<file path="src/rtl/axi4_lite_master_if.sv">
// AXI4-Lite bus bundle between axi4_lite_master and a slave.
// Master drives the valids, addresses, write data and the response readies.
interface AXI_BUS #(
    parameter int ADDR_WIDTH = 10,
    parameter int DATA_WIDTH = 32
);
    logic                  aw_valid;
    logic                  aw_ready;
    logic [ADDR_WIDTH-1:0] aw_addr;
    logic                  w_valid;
    logic                  w_ready;
    logic [DATA_WIDTH-1:0] w_data;
    logic                  b_valid;
    logic                  b_ready;
    logic [1:0]            b_resp;
    logic                  ar_valid;
    logic                  ar_ready;
    logic [ADDR_WIDTH-1:0] ar_addr;
    logic                  r_valid;
    logic                  r_ready;
    logic [DATA_WIDTH-1:0] r_data;
    logic [1:0]            r_resp;

    modport Master (
        output aw_valid, aw_addr, w_valid, w_data, b_ready,
               ar_valid, ar_addr, r_ready,
        input  aw_ready, w_ready, b_valid, b_resp,
               ar_ready, r_valid, r_data, r_resp
    );

    modport Slave (
        input  aw_valid, aw_addr, w_valid, w_data, b_ready,
               ar_valid, ar_addr, r_ready,
        output aw_ready, w_ready, b_valid, b_resp,
               ar_ready, r_valid, r_data, r_resp
    );
endinterface

</file>
<file path="src/rtl/axi4_lite_master.sv">
// Single-outstanding AXI4-Lite master: one command in, one AXI transaction, one response out.
// Define AXI_MASTER_TIMEOUT_EN to add a per-state watchdog of TIMEOUT_CYCLES cycles.
//
// state   | meaning
// IDLE    | cmd_ready high, waiting for a command
// WR_REQ  | aw/w valids presented, waiting for both handshakes
// WR_RESP | b_ready high, waiting for the write response
// RD_REQ  | ar_valid presented, waiting for the address handshake
// RD_DATA | r_ready high, waiting for read data
// RSP     | rsp_valid held until the consumer takes it
module axi4_lite_master #(
    parameter int DATA_WIDTH     = 32,
    parameter int ADDR_WIDTH     = 10,
    parameter int TIMEOUT_CYCLES = 256
) (
    input  logic                  clk,
    input  logic                  rst_n,
    input  logic                  cmd_valid,
    output logic                  cmd_ready,
    input  logic                  cmd_write,
    input  logic [ADDR_WIDTH-1:0] cmd_addr,
    input  logic [DATA_WIDTH-1:0] cmd_wdata,
    output logic                  rsp_valid,
    input  logic                  rsp_ready,
    output logic [DATA_WIDTH-1:0] rsp_rdata,
    output logic                  rsp_err,
    AXI_BUS.Master                amba_master
);

    typedef enum logic [5:0] {
        IDLE    = 6'b000001,
        WR_REQ  = 6'b000010,
        WR_RESP = 6'b000100,
        RD_REQ  = 6'b001000,
        RD_DATA = 6'b010000,
        RSP     = 6'b100000
    } state_t;

    state_t                state_q, state_d;
    logic                  cmd_ready_q, cmd_ready_d;
    logic                  aw_valid_q, aw_valid_d;
    logic                  w_valid_q, w_valid_d;
    logic                  b_ready_q, b_ready_d;
    logic                  ar_valid_q, ar_valid_d;
    logic                  r_ready_q, r_ready_d;
    logic [ADDR_WIDTH-1:0] aw_addr_q, aw_addr_d;
    logic [ADDR_WIDTH-1:0] ar_addr_q, ar_addr_d;
    logic [DATA_WIDTH-1:0] w_data_q, w_data_d;
    logic                  rsp_valid_q, rsp_valid_d;
    logic                  rsp_err_q, rsp_err_d;
    logic [DATA_WIDTH-1:0] rsp_rdata_q, rsp_rdata_d;
    logic                  aw_done, w_done;

`ifdef AXI_MASTER_TIMEOUT_EN
    localparam int WD_W = $clog2(TIMEOUT_CYCLES + 1);
    localparam logic [WD_W-1:0] WD_LAST = WD_W'(TIMEOUT_CYCLES - 1);
    logic [WD_W-1:0] wd_cnt_q, wd_cnt_d;
    logic            wd_active;
`endif

    always_ff @(posedge clk or negedge rst_n) begin
        if (!rst_n) begin
            state_q     <= IDLE;
            cmd_ready_q <= 1'b0;
            aw_valid_q  <= 1'b0;
            w_valid_q   <= 1'b0;
            b_ready_q   <= 1'b0;
            ar_valid_q  <= 1'b0;
            r_ready_q   <= 1'b0;
            aw_addr_q   <= '0;
            ar_addr_q   <= '0;
            w_data_q    <= '0;
            rsp_valid_q <= 1'b0;
            rsp_err_q   <= 1'b0;
            rsp_rdata_q <= '0;
        end else begin
            state_q     <= state_d;
            cmd_ready_q <= cmd_ready_d;
            aw_valid_q  <= aw_valid_d;
            w_valid_q   <= w_valid_d;
            b_ready_q   <= b_ready_d;
            ar_valid_q  <= ar_valid_d;
            r_ready_q   <= r_ready_d;
            aw_addr_q   <= aw_addr_d;
            ar_addr_q   <= ar_addr_d;
            w_data_q    <= w_data_d;
            rsp_valid_q <= rsp_valid_d;
            rsp_err_q   <= rsp_err_d;
            rsp_rdata_q <= rsp_rdata_d;
        end
    end

`ifdef AXI_MASTER_TIMEOUT_EN
    always_ff @(posedge clk or negedge rst_n) begin
        if (!rst_n) wd_cnt_q <= '0;
        else        wd_cnt_q <= wd_cnt_d;
    end
`endif

    // A handshake counts as done once its valid has already dropped.
    assign aw_done = !aw_valid_q || amba_master.aw_ready;
    assign w_done  = !w_valid_q  || amba_master.w_ready;

    always_comb begin
        state_d     = state_q;
        aw_valid_d  = aw_valid_q;
        w_valid_d   = w_valid_q;
        b_ready_d   = b_ready_q;
        ar_valid_d  = ar_valid_q;
        r_ready_d   = r_ready_q;
        aw_addr_d   = aw_addr_q;
        ar_addr_d   = ar_addr_q;
        w_data_d    = w_data_q;
        rsp_valid_d = rsp_valid_q;
        rsp_err_d   = rsp_err_q;
        rsp_rdata_d = rsp_rdata_q;

        case (state_q)
            IDLE: begin
                if (cmd_valid && cmd_ready_q) begin
                    if (cmd_write) begin
                        aw_addr_d  = cmd_addr;
                        w_data_d   = cmd_wdata;
                        aw_valid_d = 1'b1;
                        w_valid_d  = 1'b1;
                        state_d    = WR_REQ;
                    end else begin
                        ar_addr_d  = cmd_addr;
                        ar_valid_d = 1'b1;
                        state_d    = RD_REQ;
                    end
                end
            end
            WR_REQ: begin
                if (aw_valid_q && amba_master.aw_ready) aw_valid_d = 1'b0;
                if (w_valid_q && amba_master.w_ready)   w_valid_d  = 1'b0;
                if (aw_done && w_done) begin
                    b_ready_d = 1'b1;
                    state_d   = WR_RESP;
                end
            end
            WR_RESP: begin
                if (amba_master.b_valid && b_ready_q) begin
                    b_ready_d   = 1'b0;
                    rsp_err_d   = (amba_master.b_resp != 2'b00);
                    rsp_rdata_d = '0;
                    rsp_valid_d = 1'b1;
                    state_d     = RSP;
                end
            end
            RD_REQ: begin
                if (ar_valid_q && amba_master.ar_ready) begin
                    ar_valid_d = 1'b0;
                    r_ready_d  = 1'b1;
                    state_d    = RD_DATA;
                end
            end
            RD_DATA: begin
                if (amba_master.r_valid && r_ready_q) begin
                    r_ready_d   = 1'b0;
                    rsp_rdata_d = amba_master.r_data;
                    rsp_err_d   = (amba_master.r_resp != 2'b00);
                    rsp_valid_d = 1'b1;
                    state_d     = RSP;
                end
            end
            RSP: begin
                if (rsp_ready) begin
                    rsp_valid_d = 1'b0;
                    state_d     = IDLE;
                end
            end
            default: begin
                state_d     = IDLE;
                aw_valid_d  = 1'b0;
                w_valid_d   = 1'b0;
                b_ready_d   = 1'b0;
                ar_valid_d  = 1'b0;
                r_ready_d   = 1'b0;
                rsp_valid_d = 1'b0;
            end
        endcase

`ifdef AXI_MASTER_TIMEOUT_EN
        // Counter restarts on every state change; expiry only fires if the state made no progress.
        wd_active = (state_q == WR_REQ) || (state_q == WR_RESP) ||
                    (state_q == RD_REQ) || (state_q == RD_DATA);
        wd_cnt_d  = '0;
        if (wd_active && (state_d == state_q)) begin
            if (wd_cnt_q == WD_LAST) begin
                aw_valid_d  = 1'b0;
                w_valid_d   = 1'b0;
                b_ready_d   = 1'b0;
                ar_valid_d  = 1'b0;
                r_ready_d   = 1'b0;
                rsp_err_d   = 1'b1;
                rsp_rdata_d = '0;
                rsp_valid_d = 1'b1;
                state_d     = RSP;
            end else begin
                wd_cnt_d = wd_cnt_q + 1'b1;
            end
        end
`endif

        cmd_ready_d = (state_d == IDLE);
    end

    assign cmd_ready            = cmd_ready_q;
    assign rsp_valid            = rsp_valid_q;
    assign rsp_err              = rsp_err_q;
    assign rsp_rdata            = rsp_rdata_q;
    assign amba_master.aw_valid = aw_valid_q;
    assign amba_master.aw_addr  = aw_addr_q;
    assign amba_master.w_valid  = w_valid_q;
    assign amba_master.w_data   = w_data_q;
    assign amba_master.b_ready  = b_ready_q;
    assign amba_master.ar_valid = ar_valid_q;
    assign amba_master.ar_addr  = ar_addr_q;
    assign amba_master.r_ready  = r_ready_q;

endmodule

</file>
<file path="src/flat_wrapper.sv">
// flat-port wrapper written by rule: the top's interface ports become plain ports
module axi4_lite_master_flat 
#(
    parameter int DATA_WIDTH     = 32,
    parameter int ADDR_WIDTH     = 10,
    parameter int TIMEOUT_CYCLES = 256
)
  (clk, rst_n, cmd_valid, cmd_ready, cmd_write, cmd_addr, cmd_wdata, rsp_valid, rsp_ready, rsp_rdata, rsp_err, amba_master_aw_valid, amba_master_aw_addr, amba_master_w_valid, amba_master_w_data, amba_master_b_ready, amba_master_ar_valid, amba_master_ar_addr, amba_master_r_ready, amba_master_aw_ready, amba_master_w_ready, amba_master_b_valid, amba_master_b_resp, amba_master_ar_ready, amba_master_r_valid, amba_master_r_data, amba_master_r_resp);
  AXI_BUS #(.ADDR_WIDTH(ADDR_WIDTH), .DATA_WIDTH(DATA_WIDTH)) amba_master_i ();
  input  logic clk;
  input  logic rst_n;
  input  logic cmd_valid;
  output logic cmd_ready;
  input  logic cmd_write;
  input  logic [ADDR_WIDTH-1:0] cmd_addr;
  input  logic [DATA_WIDTH-1:0] cmd_wdata;
  output logic rsp_valid;
  input  logic rsp_ready;
  output logic [DATA_WIDTH-1:0] rsp_rdata;
  output logic rsp_err;
  output wire logic [$bits(amba_master_i.aw_valid)-1:0] amba_master_aw_valid;
  output wire logic [$bits(amba_master_i.aw_addr)-1:0] amba_master_aw_addr;
  output wire logic [$bits(amba_master_i.w_valid)-1:0] amba_master_w_valid;
  output wire logic [$bits(amba_master_i.w_data)-1:0] amba_master_w_data;
  output wire logic [$bits(amba_master_i.b_ready)-1:0] amba_master_b_ready;
  output wire logic [$bits(amba_master_i.ar_valid)-1:0] amba_master_ar_valid;
  output wire logic [$bits(amba_master_i.ar_addr)-1:0] amba_master_ar_addr;
  output wire logic [$bits(amba_master_i.r_ready)-1:0] amba_master_r_ready;
  input wire logic [$bits(amba_master_i.aw_ready)-1:0] amba_master_aw_ready;
  input wire logic [$bits(amba_master_i.w_ready)-1:0] amba_master_w_ready;
  input wire logic [$bits(amba_master_i.b_valid)-1:0] amba_master_b_valid;
  input wire logic [$bits(amba_master_i.b_resp)-1:0] amba_master_b_resp;
  input wire logic [$bits(amba_master_i.ar_ready)-1:0] amba_master_ar_ready;
  input wire logic [$bits(amba_master_i.r_valid)-1:0] amba_master_r_valid;
  input wire logic [$bits(amba_master_i.r_data)-1:0] amba_master_r_data;
  input wire logic [$bits(amba_master_i.r_resp)-1:0] amba_master_r_resp;
  assign amba_master_aw_valid = amba_master_i.aw_valid;
  assign amba_master_aw_addr = amba_master_i.aw_addr;
  assign amba_master_w_valid = amba_master_i.w_valid;
  assign amba_master_w_data = amba_master_i.w_data;
  assign amba_master_b_ready = amba_master_i.b_ready;
  assign amba_master_ar_valid = amba_master_i.ar_valid;
  assign amba_master_ar_addr = amba_master_i.ar_addr;
  assign amba_master_r_ready = amba_master_i.r_ready;
  assign amba_master_i.aw_ready = amba_master_aw_ready;
  assign amba_master_i.w_ready = amba_master_w_ready;
  assign amba_master_i.b_valid = amba_master_b_valid;
  assign amba_master_i.b_resp = amba_master_b_resp;
  assign amba_master_i.ar_ready = amba_master_ar_ready;
  assign amba_master_i.r_valid = amba_master_r_valid;
  assign amba_master_i.r_data = amba_master_r_data;
  assign amba_master_i.r_resp = amba_master_r_resp;
  axi4_lite_master #(.DATA_WIDTH(DATA_WIDTH), .ADDR_WIDTH(ADDR_WIDTH), .TIMEOUT_CYCLES(TIMEOUT_CYCLES)) u_core (.clk(clk), .rst_n(rst_n), .cmd_valid(cmd_valid), .cmd_ready(cmd_ready), .cmd_write(cmd_write), .cmd_addr(cmd_addr), .cmd_wdata(cmd_wdata), .rsp_valid(rsp_valid), .rsp_ready(rsp_ready), .rsp_rdata(rsp_rdata), .rsp_err(rsp_err), .amba_master(amba_master_i));
endmodule
</file>
<file path="config.mk">
export PLATFORM = ihp-sg13g2
export DESIGN_NAME = axi4_lite_master_flat
export DESIGN_NICKNAME = d
export VERILOG_FILES = /design/src/rtl/axi4_lite_master_if.sv /design/src/rtl/axi4_lite_master.sv /design/src/flat_wrapper.sv
export SDC_FILE = /design/constraint.sdc
export NUM_CORES = 1
export LEC_CHECK = 0
export ABC_AREA = 1
export BUFFER_PORTS_ARGS = -buffer_cell sg13g2_buf_2
export CAP_MARGIN = 20
export CORE_UTILIZATION = 49
export CTS_CLUSTER_DIAMETER = 30
export DETAILED_ROUTE_END_ITERATION = 8
export GPL_TIMING_DRIVEN = 0
export PLACE_DENSITY = 0.88
export SYNTH_ARGS = -nofsm -noshare
export SYNTH_HDL_FRONTEND = slang
export SYNTH_SLANG_ARGS = --single-unit
</file>
<file path="constraint.sdc">
create_clock -name clk -period 1.5 [get_ports clk]
set_input_delay 0.225 -clock clk [delete_from_list [all_inputs] [get_ports clk]]
set_output_delay 0.225 -clock clk [all_outputs]
set_load 0.05 [all_outputs]
</file>
==> results.cfg, run 1 <==
[run_status]
status = finished, violations left
violations = fanout limit

[floorplan]
die_w_um = 159
fp.coreArea_sq_um = 14900
num_rows = 32
die_h_um = 159
tap_cells = 0
io_pins = 180
start_util_pct = 50.3
die_area_sq_um = 25200

[finish]
area_delta_synth_final_pct = 31.4
drive_above_1_share_pct = 34.4
finish.net_count = 721
final_core_util_pct = 66.1
fin_cells = 645
antennaDiodeCount = 0
num-fill-cells = 681
stdcell_area_sq_um = 9870

[route]
drt_wl_total_um = 17300
vias_per_cell = 5.47
wl_metal3_um = 7790
route.vias.total = 3527
drcViolationCount = 0
wl_per_cell_um = 26.9
drt-pass1-iter-count = 4
antenna_left = 0
wl_metal2_um = 9290
drt_first_iter_violations = 146
metal4_length_um = 244

[grt]
antenna_found_initial = 0
grt_overflow = 0
grt_max_degree = 17
grt_pass1_vias = 3695
grt_pass1_wl_um = 26200
track_usage_pct = 9.15

[worst_setup_path]
r2r-start = u_core.state_q[0]
endpoint_kind = register
reg2regPathDepth = 9
crit_required_ns = 1.71
r2r_slack_ns = 0.14
crit_path_max_fanout = 8
start_kind = register
timing.rr.end = u_core.rsp_rdata[17]
cp.arrival_ns = 1.56
crit_path_start = u_core.state_q[0]
criticalPathCategory = reg -> reg

[power]
ir_drop_mv = 17.2
clkPwrFrac_pct = 13.3
leakagePower_uw = 0.395
sw_frac_of_total_pct = 35.5
seqPwrFrac_pct = 49.0
p_int_uw = 7290
p_per_area_nw_per_um2 = 1140
combPwrFrac_pct = 37.7
power.total_uw = 11300
p_sw_uw = 4000

[timing]
slew_violations = 0
hold_violations = 0
relSlewSlack_pct = 90.6
drv_fanout = 1
max_freq_ghz = 0.737
min_period_ns = 1.36
worst_slew_pin_slew_ns = 0.237
min_period_over_period_pct = 90.5
skew_ns = 0.00510
setup-violations-final = 0
fin_setup_tns_ns = 0

[synth]
synthTopCellsByArea = dfrbpq_1, nand2_1, mux2_1
synth_most_common_cell = dfrbpq_1
syn-num-nets = 488
syn_inst = 400
ys_seq_area_share_pct = 63.9
ys_top_cells_by_count = dfrbpq_1, nand2_1, o21ai_1
synth_area_sq_um = 7510
synthDistinctLibCells = 23
ys_ff_latch = 98
synth_top_area_share_pct = 63.9
synth-warning-count = 1
synth_ff_type = dfrbpq_1
synth_area_leader_cell = dfrbpq_1
syn_avg_cell_area_sq_um = 18.8

[placement]
gp_congestion = 0.593
dp_cells = 608
placed_cell_area_sq_um = 9340
port_buffers = 179
hpwl_um = 14200

[clock_network]
cts_sinks = 98
cts_buffers = 17
hold_buffers = 0
cts_tree = done
path_clk_slew_ns = 0.04
clk_latency_ns = 0.33
h-tree-depth = 4
cts-root-buf = buf_4
clock_path_buffers = 2

[worst_hold_path]
min_path_type = in -> reg
min_from = amba_master_r_data[2]
whs_path_depth = 3
hold_end = u_core.rsp_rdata[2]

[job]
maxCapViolations = 0
-- state kept, by name, indices dropped and copies added, names as in the netlist --
signal / count
u_core.amba_master.ar_valid: 1
u_core.amba_master.w_data: 32
u_core.amba_master.w_valid: 1
u_core.amba_master.r_ready: 1
u_core.rsp_rdata: 32
u_core.rsp_err: 1
u_core.amba_master.aw_addr: 10
u_core.rsp_valid: 1
u_core.state_q: 6
u_core.amba_master.aw_valid: 1
u_core.amba_master.ar_addr: 10
u_core.amba_master.b_ready: 1
u_core.cmd_ready: 1
-- routing by layer --
layer | share of wire, % | track usage (%)
Metal3 | 45 | 14.5
Metal5 | 0.035 | 0
Metal4 | 1.4 | 0
Metal2 | 54 | 23.1
-- power by group through the flow --
stage	Sequential (uW)	Combinational [uW]	Clock, uW
global placement	5520	4100	0
finish	5530	4260	1500
detailed placement	5560	4240	0
floorplan	7330	1050	0
CTS	5540	4240	1520
global route	5630	4490	1630
-- worst max-delay path: stages, from the launching register on --
cell and delay, ns:
dfrbpq_1 0.23, inv_4 0.04, nor2_2 0.08, nand3_1 0.19, nand2_2 0.08, nand3_1 0.16
inv_4 0.09, buf_8 0.09, buf_1 0.17, o21ai_1 0.10
-- layout make-up --
class	instances	area, sq um	area share, %
Sequential cell	98	4800	48.6
Inverter	61	345	3.49
Multi-Input combinational cell	227	2190	22.2
Clock inverter	14	76.2	0.772
Buffer	14	178	1.80
Clock buffer	17	392	3.97
Timing Repair Buffer	214	1890	19.1
-- metrics by stage --
step / hold slack (ns) / setup WS, ns
4_1_cts: 0.0474 / 0.0797
2_1_floorplan: 0.322 / 0.389
5_1_grt: 0.0300 / -0.00497
6_report: 0.0607 / 0.143
3_3_place_gp: 0.278 / -0.136
3_5_place_dp: 0.285 / 0.00723
-- kinds of logic (layout without fill, tap and decap cells) --
family | Yosys count | count (layout) | share of synthesized area (%)
muxes | 32 | 32 | 7.73
and+or+nand+nor | 131 | 131 | 13.6
buffers and inverters | 75 | 320 | 6.96
DFF | 98 | 98 | 63.9
AOI/OAI and AO/OA | 64 | 64 | 7.76
-- cell usage in the layout (no fill, tap or decap), drive strengths merged --
| cell type | n |
|---|---|
| o21ai | 61 |
| nand4 | 2 |
| nand2 | 91 |
| buf | 245 |
| and2 | 1 |
| nand2b | 4 |
| inv | 75 |
| a21oi | 2 |
| a22oi | 1 |
| nor2 | 18 |
| nand3b | 1 |
| nor2b | 6 |
| nor3 | 1 |
| dfrbpq | 98 |
| nand3 | 7 |
| mux2 | 32 |
-- how the worst max path moves through the flow --
| stage | cells after the start | to | slack [ns] |
|---|---|---|---|
| floorplan | 8 | u_core.rsp_rdata[0] | 0.39 |
| global placement | 1 | u_core.rsp_rdata[7] | -0.14 |
| detailed placement | 9 | u_core.rsp_rdata[13] | 0.007 |
| CTS | 10 | u_core.rsp_rdata[13] | 0.08 |
| global route | 10 | u_core.rsp_rdata[17] | -0.005 |
| finish | 9 | u_core.rsp_rdata[17] | 0.14 |
-- what timing repair did --
item                                    CTS  global route
pin swaps                                 1             3
endpoints found under the setup margin   15            41
cloned                                    0             0
resized for setup                         0             7
setup buffers                             1             5
Power figures use the tool's default switching activity.
==> run 2, diff against run 1 <==
CTS_BUF_LIST = sg13g2_buf_4 sg13g2_buf_8 sg13g2_buf_16   (was unset)
==> run 2 against run 1 <==
Net effect: the run still ends with fanout limit unresolved; hold slack worse by 0.024 ns; sequential power rose by 0.9%; fmax is 2.6% lower; critical path type unchanged; die area unchanged; sequential share of layout area fell by 6.7 points; largest power group unchanged; clock-buffer cell count is the same; global-route usage rose by 2.2 points; largest cell class unchanged.
==> results.cfg, run 2 (synthesized netlist as in run 1, its figures left out) <==
[run_status]
status = finished, violations left
violations = fanout limit

[worst_setup_path]
crit_path_start = u_core.state_q[0]
crit_required_ns = 1.80
reg2regPathDepth = 10
r2r_slack_ns = 0.11
start_kind = register
timing.rr.end = u_core.rsp_rdata[17]
crit_path_max_fanout = 8
endpoint_kind = register
r2r-start = u_core.state_q[0]
cp.arrival_ns = 1.69
criticalPathCategory = reg -> reg

[timing]
skew_ns = 0.00393
min_period_over_period_pct = 92.9
hold_violations = 0
slew_violations = 0
min_period_ns = 1.39
fin_setup_tns_ns = 0
max_freq_ghz = 0.718
relSlewSlack_pct = 87.2
setup-violations-final = 0
worst_slew_pin_slew_ns = 0.322
drv_fanout = 1

[grt]
track_usage_pct = 11.4
grt_max_degree = 17
grt_overflow = 0
grt_pass1_wl_um = 32200
grt_pass1_vias = 4167
antenna_found_initial = 0

[power]
leakagePower_uw = 0.342
combPwrFrac_pct = 35.7
seqPwrFrac_pct = 44.6
p_sw_uw = 4310
sw_frac_of_total_pct = 34.4
clkPwrFrac_pct = 19.7
ir_drop_mv = 19.4
p_int_uw = 8220
p_per_area_nw_per_um2 = 1090

[route]
drt_wl_total_um = 21300
route.vias.total = 4068
drcViolationCount = 0
wl_metal3_um = 8370
metal4_length_um = 1050
drt_first_iter_violations = 227
wl_metal2_um = 11900
drt-pass1-iter-count = 5
vias_per_cell = 5.65
antenna_left = 0
wl_per_cell_um = 29.6

[finish]
area_delta_synth_final_pct = 52.5
drive_above_1_share_pct = 31.4
num-fill-cells = 535
mostFrequentLayoutCell = buf_2
final_cell_mix = buf_2, dfrbpq_1, nand2_1
stdcell_area_sq_um = 11500
finish.net_count = 796
antennaDiodeCount = 0
final_core_util_pct = 76.7

[floorplan]
tap_cells = 0
start_util_pct = 50.3
num_rows = 32
io_pins = 180
die_area_sq_um = 25200
die_h_um = 159
die_w_um = 159
fp.coreArea_sq_um = 14900

[placement]
gp_congestion = 0.593
hpwl_um = 14200
port_buffers = 179
placed_cell_area_sq_um = 9340

[clock_network]
clock_path_buffers = 2
cts_tree = done
cts_sinks = 98
h-tree-depth = 4
clk_latency_ns = 0.45
cts-root-buf = buf_4
path_clk_slew_ns = 0.04
cts_buffers = 17

[worst_hold_path]
min_from = amba_master_ar_ready
min_path_type = in -> reg
hold_end = u_core.amba_master.r_ready
whs_path_depth = 4

[job]
maxCapViolations = 0
-- run 2: how the worst max path moves through the flow --
stage | endpoint | slack (ns) | cells past startpoint
finish | u_core.rsp_rdata[17] | 0.11 | 10
global route | u_core.rsp_rdata[17] | -0.02 | 10
CTS | u_core.rsp_rdata[30] | 0.09 | 10
detailed placement | u_core.rsp_rdata[13] | 0.007 | 9
global placement | u_core.rsp_rdata[7] | -0.14 | 1
floorplan | u_core.rsp_rdata[0] | 0.39 | 8
-- run 2: worst max-delay path, stage by stage (launching register included) --
cell      delay (ns)
dfrbpq_1        0.23
inv_4           0.04
nor2_2          0.08
nand3_1         0.19
inv_2           0.09
nand2_2         0.07
nand3_1         0.09
inv_4           0.07
buf_8           0.09
buf_2           0.12
o21ai_1         0.17
-- run 2: what timing repair did --
action | CTS | global route
setup buffers | 1 | 5
pin swaps | 1 | 4
resized for setup | 0 | 11
endpoints found under the hold margin | 85 | 0
setup endpoints to repair | 7 | 61
hold buffers | 75 | 0
-- run 2: layer usage --
layer	vias up	track usage (%)	share of wire, %
Metal5	-	0	0
Metal3	152	15.2	39
Metal1	1970	-	-
Metal2	1946	31.7	56
Metal4	0	0.695	4.9
-- run 2: area by class of cell --
| cell class | instances | area (sq um) | area share, % |
|---|---|---|---|
| buffer | 14 | 178 | 1.55 |
| clock buffer | 17 | 740 | 6.46 |
| clock inverter | 14 | 76.2 | 0.666 |
| inverter | 61 | 345 | 3.01 |
| multi-input combinational | 227 | 2190 | 19.1 |
| sequential | 98 | 4800 | 41.9 |
| timing repair buffer | 289 | 3120 | 27.3 |
-- run 2: power by group through the flow --
stage          Clock, uW  Sequential, uW  Combinational, uW
2_1_floorplan          0            7330               1050
3_3_place_gp           0            5520               4100
3_5_place_dp           0            5560               4240
4_1_cts             2490            5540               4370
5_1_grt             2610            5660               4710
6_report            2470            5580               4470
-- run 2: through the flow --
stage / hold WS [ns] / total power (uW) / worst slack (ns) / std cells
finish: 0.0367 / 12500 / 0.106 / 720
global route: 0.0264 / 13000 / -0.0158 / 720
CTS: 0.0189 / 12400 / 0.0861 / 715
global placement: 0.278 / 9620 / -0.136 / 579
detailed placement: 0.285 / 9790 / 0.00723 / 608
floorplan: 0.322 / 8370 / 0.389 / 400
==> run 3, diff against run 2 <==
CORE_ASPECT_RATIO = 1.5   (was unset)
CORE_UTILIZATION = 45   (was 49)
PLACE_DENSITY = 0.82   (was 0.88)
==> run 3 against run 2 <==
Net effect: the flow still finishes with violations (fanout limit); register-to-register slack improved by 0.02 ns; first-iteration DRC count fell by 51%; critical path depth fell by 1; non-clock buffer count fell by 74; die area rose by 7.6%; highest routed layer is now Metal5.
==> results.cfg, run 3 (synthesized netlist as in run 1, its figures left out) <==
[run_status]
status = finished, violations left
violations = fanout limit

[timing]
setup_ws_ns = 0.129
skew_ns = 0.00409
setup-violations-final = 0
worst_slew_pin_slew_ns = 0.254
slew_violations = 0
hold_violations = 0
min_period_over_period_pct = 91.4
rsz0062_at_grt = no
drv_fanout = 1
min_period_ns = 1.37
max_freq_ghz = 0.729
relSlewSlack_pct = 89.9

[worst_setup_path]
reg2regPathDepth = 9
cp.depth = 9
endpoint_kind = register
cp_num_buf_inv = 4
path_cells = inv_4 -> nor2_2 -> nand3_1 -> buf_1 -> nor2_2 -> buf_1 -> buf_1 -> nand2_1 -> o21ai_1
r2r_slack_ns = 0.13
max_stage_delay_ns = 0.23
crit_family = simple AND/OR/NAND/NOR gates
cp.arrival_ns = 1.53
start_kind = register
cp_slowest_cell = dfrbpq_1
timing.rr.end = u_core.rsp_rdata[31]
crit_path_max_fanout = 8
criticalPathCategory = reg -> reg
crit_top_cell = buf_1
r2r-start = u_core.state_q[0]
crit_required_ns = 1.66

[placement]
hpwl_um = 14000
gp_congestion = 0.595
port_buffers = 179
place_ws_ns = -0.0159

[floorplan]
io_pins = 180
die_area_sq_um = 27100
start_util_pct = 46.1
fp.coreArea_sq_um = 16300
num_rows = 41
die_w_um = 140
tap_cells = 0
die_h_um = 193

[worst_hold_path]
min_from = amba_master_r_data[20]
min_path_type = in -> reg
hold_end = u_core.rsp_rdata[20]
whs_path_depth = 3

[grt]
grt_overflow = 0
grt_pass1_vias = 3723
grt_max_degree = 17
track_usage_pct = 8.64
antenna_found_initial = 0
grt_pass1_wl_um = 26000

[clock_network]
cts_buffers = 17
path_clk_slew_ns = 0.03
cts-root-buf = buf_8
hold_buffers = 0
clk_latency_ns = 0.29
clock_path_buffers = 2
cts_sinks = 98
h-tree-depth = 4
cts_tree = done

[finish]
finish.net_count = 722
area_delta_synth_final_pct = 36.4
antennaDiodeCount = 0
mostFrequentLayoutCell = buf_2
drive_above_1_share_pct = 35.3
final_core_util_pct = 62.9
final_cell_mix = buf_2, dfrbpq_1, nand2_1

[job]
maxCapViolations = 0

[power]
p_per_area_nw_per_um2 = 1190
ir_drop_mv = 12.6
leakagePower_uw = 0.452

[route]
antenna_left = 0
drt-pass1-iter-count = 4
drt_first_iter_violations = 111
wl_per_cell_um = 26.5
vias_per_cell = 5.29
drcViolationCount = 0
drt_wl_total_um = 17100
route.vias.total = 3418
run 3: worst max-delay path by stage:
stage | startpoint | end | slack [ns]
3_5_place_dp | u_core.state_q[0] | u_core.rsp_rdata[13] | -0.02
3_3_place_gp | rst_n | u_core.rsp_rdata[2] | -0.14
2_1_floorplan | u_core.state_q[0] | u_core.rsp_rdata[0] | 0.39
4_1_cts | u_core.state_q[0] | u_core.rsp_rdata[13] | 0.06
5_1_grt | u_core.state_q[0] | u_core.rsp_rdata[31] | 0.01
6_report | u_core.state_q[0] | u_core.rsp_rdata[31] | 0.13
run 3: where the power goes:
group | internal (uW) | switching [uW] | total (uW)
Combinational | 1350 | 2880 | 4230
Clock | 1620 | 787 | 2410
Sequential | 5130 | 401 | 5530
run 3: stage by stage:
step                hold WS, ns  std cells  power [uW]  area, sq um  setup TNS, ns
detailed placement        0.281        608        9770         9340        -0.0871
global placement          0.277        579        9630         9130         -10.52
finish                   0.0963        646       12200        10200              0
floorplan                 0.322        400        8370         7510              0
CTS                      0.0775        640       12200        10200              0
global route             0.0761        646       12700        10200              0
run 3: per-layer routing:
| metal | GRT usage, % | wire [um] | share of wire (%) | up-vias |
|---|---|---|---|---|
| Metal1 | - | - | - | 1824 |
| Metal2 | 22.4 | 9580 | 56 | 1540 |
| Metal3 | 13.1 | 7260 | 42 | 52 |
| Metal4 | 0.138 | 262 | 1.5 | 2 |
| Metal5 | 0 | 6 | 0.035 | - |
run 3: worst reg2reg max path, stage delays in order, from the launching register on:
cell      delay, ns
dfrbpq_1       0.23
inv_4          0.04
nor2_2         0.08
nand3_1        0.17
buf_1          0.14
nor2_2         0.13
buf_1          0.12
buf_1          0.17
nand2_1        0.10
o21ai_1        0.06
run 3: layout make-up:
cell class	count	area, sq um
Fill cell	856	6050
Clock inverter	14	76.2
Clock buffer	17	749
Timing Repair Buffer	215	1910
Multi-Input combinational cell	227	2190
Buffer	14	178
Inverter	61	345
Sequential cell	98	4800
run 3: repair_timing:
item | 4_1_cts | 5_1_grt
resized for setup | 0 | 12
endpoints found under the hold margin | 0 | 0
endpoints found under the setup margin | 18 | 63
setup buffers | 1 | 6
pin swaps | 1 | 2
